$ cat src/rtl/line_game_ctrl.sv
// Game-state controller for the horizontal-line obstacle game: conditions the start button
// and frame strobe, detects cube/line collisions, sequences IDLE/LOAD/PLAY/OVER and keeps score.
module line_game_ctrl #(
  parameter int unsigned FRAMES_PER_POINT = 60,
  parameter int unsigned FLASH_FRAMES     = 15
) (
  input  logic       clk,
  input  logic       reset,
  input  logic       frame,
  input  logic       btn_start,
  input  logic       cube_px,
  input  logic       hline_px,
  output logic       start_machine,
  output logic       load_counter,
  output logic       flash,
  output logic       stop,
  output logic       game_over,
  output logic [7:0] score,
  output logic [7:0] best
);

  localparam logic [7:0] PointMax = 8'(FRAMES_PER_POINT - 1);
  localparam logic [7:0] FlashMax = 8'(FLASH_FRAMES - 1);

  typedef enum logic [1:0] {StIdle, StLoad, StPlay, StOver} state_e;

  state_e     state_q, state_d;
  logic       btn_sync1_q, btn_sync2_q, btn_prev_q, start_evt_q;
  logic       frame_q, frame_tick_q;
  logic       load_cnt_q, load_cnt_d;
  logic [7:0] frame_cnt_q, frame_cnt_d;
  logic       hit_latch_q, hit_latch_d;
  logic [7:0] flash_cnt_q, flash_cnt_d;
  logic       flash_q, flash_d;
  logic [7:0] score_q, score_d;
  logic [7:0] best_q, best_d;
  logic       start_machine_q, load_counter_q, stop_q, game_over_q;
  logic       hit;

  assign hit = cube_px & hline_px;

  always_comb begin
    state_d     = state_q;
    load_cnt_d  = load_cnt_q;
    frame_cnt_d = frame_cnt_q;
    hit_latch_d = hit_latch_q;
    flash_cnt_d = flash_cnt_q;
    flash_d     = flash_q;
    score_d     = score_q;
    best_d      = best_q;

    unique case (state_q)
      StIdle, StOver: begin
        if (frame_tick_q) begin
          if (flash_cnt_q == FlashMax) begin
            flash_cnt_d = 8'd0;
            flash_d     = ~flash_q;
          end else begin
            flash_cnt_d = flash_cnt_q + 8'd1;
          end
        end
        if (start_evt_q) begin
          state_d    = StLoad;
          load_cnt_d = 1'b0;
          score_d    = 8'd0;
          flash_d    = 1'b1;
        end
      end

      StLoad: begin
        flash_d = 1'b1;
        // Two ticks guarantee one complete frame with load_counter held high.
        if (frame_tick_q) begin
          if (load_cnt_q) begin
            state_d     = StPlay;
            frame_cnt_d = 8'd0;
            hit_latch_d = 1'b0;
          end else begin
            load_cnt_d = 1'b1;
          end
        end
      end

      StPlay: begin
        flash_d = 1'b1;
        if (hit) begin
          hit_latch_d = 1'b1;
        end
        if (frame_tick_q) begin
          hit_latch_d = 1'b0;
          // A collision on the scoring tick wins over the increment.
          if (hit_latch_q || hit) begin
            state_d     = StOver;
            flash_cnt_d = 8'd0;
            if (score_q > best_q) begin
              best_d = score_q;
            end
          end else if (frame_cnt_q == PointMax) begin
            frame_cnt_d = 8'd0;
            if (score_q != 8'hFF) begin
              score_d = score_q + 8'd1;
            end
          end else begin
            frame_cnt_d = frame_cnt_q + 8'd1;
          end
        end
      end

      default: state_d = StIdle;
    endcase
  end

  always_ff @(posedge clk) begin
    if (!reset) begin
      btn_sync1_q     <= 1'b0;
      btn_sync2_q     <= 1'b0;
      btn_prev_q      <= 1'b0;
      start_evt_q     <= 1'b0;
      frame_q         <= 1'b0;
      frame_tick_q    <= 1'b0;
      state_q         <= StIdle;
      load_cnt_q      <= 1'b0;
      frame_cnt_q     <= 8'd0;
      hit_latch_q     <= 1'b0;
      flash_cnt_q     <= 8'd0;
      flash_q         <= 1'b0;
      score_q         <= 8'd0;
      best_q          <= 8'd0;
      start_machine_q <= 1'b0;
      load_counter_q  <= 1'b1;
      stop_q          <= 1'b0;
      game_over_q     <= 1'b0;
    end else begin
      btn_sync1_q     <= btn_start;
      btn_sync2_q     <= btn_sync1_q;
      btn_prev_q      <= btn_sync2_q;
      start_evt_q     <= btn_sync2_q & ~btn_prev_q;
      frame_q         <= frame;
      frame_tick_q    <= frame & ~frame_q;
      state_q         <= state_d;
      load_cnt_q      <= load_cnt_d;
      frame_cnt_q     <= frame_cnt_d;
      hit_latch_q     <= hit_latch_d;
      flash_cnt_q     <= flash_cnt_d;
      flash_q         <= flash_d;
      score_q         <= score_d;
      best_q          <= best_d;
      // Decoded from next state so outputs switch on the same edge as the state.
      start_machine_q <= (state_d == StPlay);
      load_counter_q  <= (state_d == StIdle) || (state_d == StLoad);
      stop_q          <= (state_d == StPlay);
      game_over_q     <= (state_d == StOver);
    end
  end

  assign start_machine = start_machine_q;
  assign load_counter  = load_counter_q;
  assign flash         = flash_q;
  assign stop          = stop_q;
  assign game_over     = game_over_q;
  assign score         = score_q;
  assign best          = best_q;

endmodule

$ cat config.mk
export PLATFORM = ihp-sg13g2
export DESIGN_NAME = line_game_ctrl
export DESIGN_NICKNAME = d
export VERILOG_FILES = /design/src/rtl/line_game_ctrl.sv
export SDC_FILE = /design/constraint.sdc
export NUM_CORES = 1
export LEC_CHECK = 0
export ABC_AREA = 1
export BUFFER_PORTS_ARGS = -buffer_cell sg13g2_buf_2
export CAP_MARGIN = 20
export CORE_MARGIN = 20
export CORE_UTILIZATION = 40
export DETAILED_ROUTE_END_ITERATION = 12
export GPL_TIMING_DRIVEN = 0
export PLACE_DENSITY_LB_ADDON = 0.15
export SLEW_MARGIN = 20
export SYNTH_ARGS = -nofsm -noshare
export SYNTH_HDL_FRONTEND = slang
export SYNTH_SLANG_ARGS = --single-unit
$ cat constraint.sdc
create_clock -name clk -period 2.4 [get_ports clk]
set_input_delay 0.24 -clock clk [delete_from_list [all_inputs] [get_ports clk]]
set_output_delay 0.24 -clock clk [all_outputs]
set_load 0.01 [all_outputs]
Yosys cells after proc, flatten, opt, wreduce, memory -nomap -nowiden

Index checks and enable logic that the tools add are counted.

Input port bits: 6
Word-level logic and storage cells: 99
Bits in registers: 46
Bits in writable memories: 0
ROM bits: 0
Output and inout port bits: 21
Memories: 0
Bits in latches: 0

Bitwise operators: 6
$add $sub $neg: 3
Divide/modulo/power cells: 0
Eq/ne operators: 21
Multiplexer cells: 35
$lt $le $gt $ge: 1
Shift operators: 0
Reductions and logical operators: 16
Multipliers: 0

Operators with widths:

| cell                                                | number |
|---|---|
| two-way mux 8 bit                                   | 14 |
| one-hot mux 8 bit (2 select lines)                  | 3 |
| adder 8 x 1 -> 8 bit, second input constant         | 3 |
| inequality test 2 bit, second input constant        | 9 |
| AND reduction 4 bit                                 | 3 |
| two-way mux 2 bit                                   | 5 |
| two-way mux 1 bit                                   | 9 |
| inequality test 3 bit, second input constant        | 3 |
| equality test 2 bit, second input constant          | 4 |
| equality test 8 x 4 -> 1 bit, second input constant | 1 |
| equality test 8 x 6 -> 1 bit, second input constant | 1 |
| greater-than comparator 8 bit                       | 1 |
| inequality test 8 bit, second input constant        | 1 |
| one-hot mux 1 bit (2 select lines)                  | 3 |
| one-hot mux 2 bit (3 select lines)                  | 1 |
| AND reduction 6 bit                                 | 1 |
| nonzero test 2 bit                                  | 3 |
| AND reduction 5 bit                                 | 1 |
| equality test 2 x 1 -> 1 bit, second input constant | 2 |
| zero test 2 bit                                     | 2 |
| OR reduction 2 bit                                  | 2 |
| AND 1 bit                                           | 3 |
| inverter 1 bit                                      | 3 |
| AND reduction 3 bit                                 | 1 |
| 2 further kinds                                     | 3 |

Depth between registers and ports, before layout

Depth after elaboration: 7
Mapped depth: 12
Depth with buffers taken out: 11

Worst setup path after synthesis

No wires, ideal clock.

Kind: register to register
Start: register score_q[1] (netlist: score[1])
End: register score_q[5] (netlist: score[5])
Data required time: 2.275 ns
Setup slack: 1.219 ns
Setup time: 0.125 ns
Path buffers: 0
Period minus slack after synthesis: 1.181 ns
Arrival: 1.056 ns
Stages on the path, launching flop included: 9
Path through: dfrbpq_1 > nand3_1 > nor3_2 > nand4_1 > nand2_1 > nand2_2 > nand2_2 > nand2_1 > a21oi_2

Cells in the longest elaborated chain, start to end: 6
Elaborated cells on any way between the ends: 9
Those cells by class: add/sub (1); eq/ne (2); mux (5); reduce/logical (1)

Ends and longest elaborated chain:

| element                            | RTL line | RTL |
|---|---|---|
| from (decl)                        | 35       | `logic [7:0] score_q, score_d;` |
| from (signal assigned)             | 146      | `score_q <= score_d;` |
| adder 8 x 1 -> 8 bit               | 101      | `score_d = score_q + 8'd1;` |
| two-way mux 8 bit                  | 100      | `if (score_q != 8'hFF) begin` |
| two-way mux 8 bit                  | 98       | `end else if (frame_cnt_q == PointMax) begin` |
| two-way mux 8 bit                  | 92       | `if (hit_latch_q \|\| hit) begin` |
| two-way mux 8 bit                  | 89       | `if (frame_tick_q) begin` |
| one-hot mux 8 bit (2 select lines) | 52       | `unique case (state_q)` |

Parallel ways exist; a longest one is shown, timed or not. The select of a mux whose other input is x is not followed.
A chain may end at the register's enable or synchronous reset.

Worst setup path in the final report

Start: register state_q[1]
End: register score_q[1] (netlist: score[1])

Cells in the longest elaborated chain, start to end: 4
Elaborated cells on any way between the ends: 12
Those cells by class: eq/ne (7); mux (1); reduce/logical (4)

Ends and longest elaborated chain:

| element                                                                      | RTL line | RTL |
|---|---|---|
| from (decl)                                                                  | 27       | `state_e state_q, state_d;` |
| from (signal assigned)                                                       | 121      | `state_q <= StIdle;` |
| from (signal assigned)                                                       | 140      | `state_q <= state_d;` |
| equality test 2 bit or zero test 2 bit (tied branches)                       | 52       |  |
| OR reduction 2 bit                                                           | 52       |  |
| inequality test 2 bit (no source line) or nonzero test 2 bit (tied branches) | -        |  |
| AND reduction 6 bit (no source line)                                         | -        |  |

Parallel ways exist; a longest one is shown, timed or not.

==> impl_metrics.tcl <==
set metrics [dict create \
    outcome "finished clean" \
    die_w_um 147 \
    clock-sinks 46 \
    numCtsBuffers 9 \
    fin_nets 420 \
    fin_crit_sh_pct 63.1 \
    synthDistinctLibCells 26 \
    synth_comb_area_leader "simple AND/OR/NAND/NOR gates" \
    ant_nets 0 \
    root_buffer "buf_4" \
    fmax_mhz 660 \
    synthSimpleGateAreaFrac_pct 34.4 \
    synthMuxAreaShare_pct 0 \
    p_per_area_nw_per_um2 288 \
    clkLatencyLatePin_ns 0.23 \
    ys_seq_elements 46 \
    netlist_instances 324 \
    mostFrequentLayoutCells "inv_1 (52), nand2_1 (52), dfrbpq_1 (46), tiehi (46), nor2_1 (39)" \
    pre_cts_ws_ns 0.878 \
    die_h_um 147 \
    wl_per_cell_um 18.5 \
    cp-end-kind "flop" \
    switching_share_pct 18.3 \
    post_cts_resized 0 \
    dpl.hpwl_um 6100 \
    antenna_cells 0 \
    syn_avg_cell_area_um2 14.1 \
    pwr-share-seq_pct 70.2 \
    worstMarginPinSlew_ns 0.275 \
    required_ns 2.51 \
    cts_tree "done" \
    hold_viol 0 \
    track_usage_pct 5.13 \
    path_clk_slew_ns 0.05 \
    p_switching_uw 281 \
    ir_worst_vdd_v 0.00291 \
    fin_ws_ns 0.885 \
    hp-class "primary input to flop" \
    cts_setup_buffers 0 \
    p_clk_share_pct 20.1 \
    maxCapViolCount 0 \
    wl_um 7670 \
    drt_iter0_drc 93 \
    final_util_pct 49.1 \
    core-area_um2 10900 \
    tapCellCount 0 \
    initial_core_util_pct 42.1 \
    synthXorXnorAreaFrac_pct 0.634 \
    clock-skew-final_ns 0.00634 \
    fin_crit_ns 1.52 \
    finalSetupViolCount 0 \
    grt_max_degree 9 \
    via_per_inst 5.10 \
    cts_hold_buffers 0 \
    drcViolationCount 0 \
    synth_area_um2 4580 \
    firstDrtPassIters 4 \
    seq_area_um2 2250 \
    gp_congestion 0.492 \
    drive_gt1_share_pct 19.3 \
    ios 27 \
    vias 2113 \
    grt_pass1_wl_um 12700 \
    start_kind "flop" \
    leakage_nw 355 \
    synth_seq_area_share_pct 49.2 \
    multiInputGateArea_um2 1940 \
    cp_max_fo 8 \
    synth_compound_area_share_pct 7.37 \
    cellInternalPower_mw 1.25 \
    fin_tns_setup_ns 0 \
    setup.worst_path.class "flop to flop" \
    die_area_um2 21600 \
    grt_overflow 0 \
    antenna_found_initial 0 \
    clockBufferDepth 2 \
    drv_fanout 0 \
    yosysWarnings 1 \
    row_count 27 \
    slew_violations 0 \
    relSlewSlack_pct 89.0 \
    grt_pass1_vias 2185 \
    port_buffers 26 \
    pwr-share-comb_pct 9.7 \
    syn_to_final_growth_pct 16.6 \
    rsz0062_at_grt "no" \
    critPathArrivalTime_ns 1.62 \
    nFillCells 700 \
    htreeDepth 3 \
]
==> per-layer routing <==
layer   GRT usage (%)  up-vias  wire (µm)
Metal1              -     1196          -
Metal2           12.4      883       4070
Metal3           8.52       34       3440
Metal4              0        0        163
Metal5              0        -          0
==> cell usage after synthesis, drive strengths merged <==
master  number  area, µm²
o21ai        6       54.4
a21oi       24        240
nand3       22        200
nand3b       1       12.7
a22oi        4       43.4
buf          6       67.1
nor3        20        203
nor2b        3       27.2
and2         2       18.1
nor2        65        566
dfrbpq      46       2250
nand2       58        443
xor2         2       29.0
tiehi        1       7.26
nor4         5       54.4
nand4        3       32.7
inv         54        308
nand2b       2       18.1
==> sequential cells by signal, indices dropped and copies added (netlist names) <==
register / flops
flash_cnt_q: 8
load_counter: 1
btn_sync1_q: 1
state_q: 2
score: 8
hit_latch_q: 1
btn_sync2_q: 1
stop: 1
best: 8
frame_q: 1
btn_prev_q: 1
game_over: 1
frame_cnt_q: 8
flash: 1
start_evt_q: 1
frame_tick_q: 1
load_cnt_q: 1
==> power groups by stage <==
stage / Clock (mW) / Sequential (mW) / Combinational, mW
after floorplan: 0 / 1.09 / 0.100
after global placement: 0 / 1.09 / 0.140
after detailed placement: 0 / 1.09 / 0.149
after CTS: 0.325 / 1.08 / 0.150
after global routing: 0.353 / 1.08 / 0.170
final: 0.309 / 1.08 / 0.149
==> worst paths after layout <==
check,startpoint,to,slack (ns),cells after the start
max,state_q[1],score[1],0.88,13
min,btn_start,btn_sync1_q,0.15,3
max reg2reg,state_q[1],score[1],0.88,13
min reg2reg,btn_prev_q,start_evt_q,0.23,1
==> critical path, stage by stage (launching register included) <==
cell	delay (ns)
dfrbpq_1	0.21
inv_2	0.04
nor2_2	0.07
buf_4	0.11
buf_1	0.17
nor2_2	0.09
inv_4	0.04
nor2_2	0.06
nor3_2	0.12
buf_1	0.19
nand2_2	0.14
inv_4	0.07
nor2_2	0.03
nor2_1	0.06
==> final cells by class <==
class	instances	share of cell area, %
Buffer	6	1.26
Multi-Input combinational cell	217	36.4
Inverter	54	5.78
Tie cell	46	6.25
Clock inverter	2	0.204
Timing Repair Buffer	34	5.50
Clock buffer	9	2.45
Sequential cell	46	42.2
==> logic make-up (layout without fill, tap and decap cells) <==
logic type	count (synthesis)	after routing
compound gates	34	34
flops	46	46
simple gates	181	181
other cells	1	46
xor+xnor	2	2
buf+inv	60	105
==> per-stage QoR <==
step / hold WS (ns) / power, mW / instances / cell area, µm²
finish: 0.154 / 1.54 / 414 / 5340
floorplan: 0.218 / 1.19 / 369 / 4900
global placement: 0.223 / 1.23 / 395 / 5140
CTS: 0.139 / 1.55 / 414 / 5340
global route: 0.138 / 1.60 / 414 / 5340
detailed placement: 0.223 / 1.24 / 403 / 5200
Power figures use the tool's default switching activity.
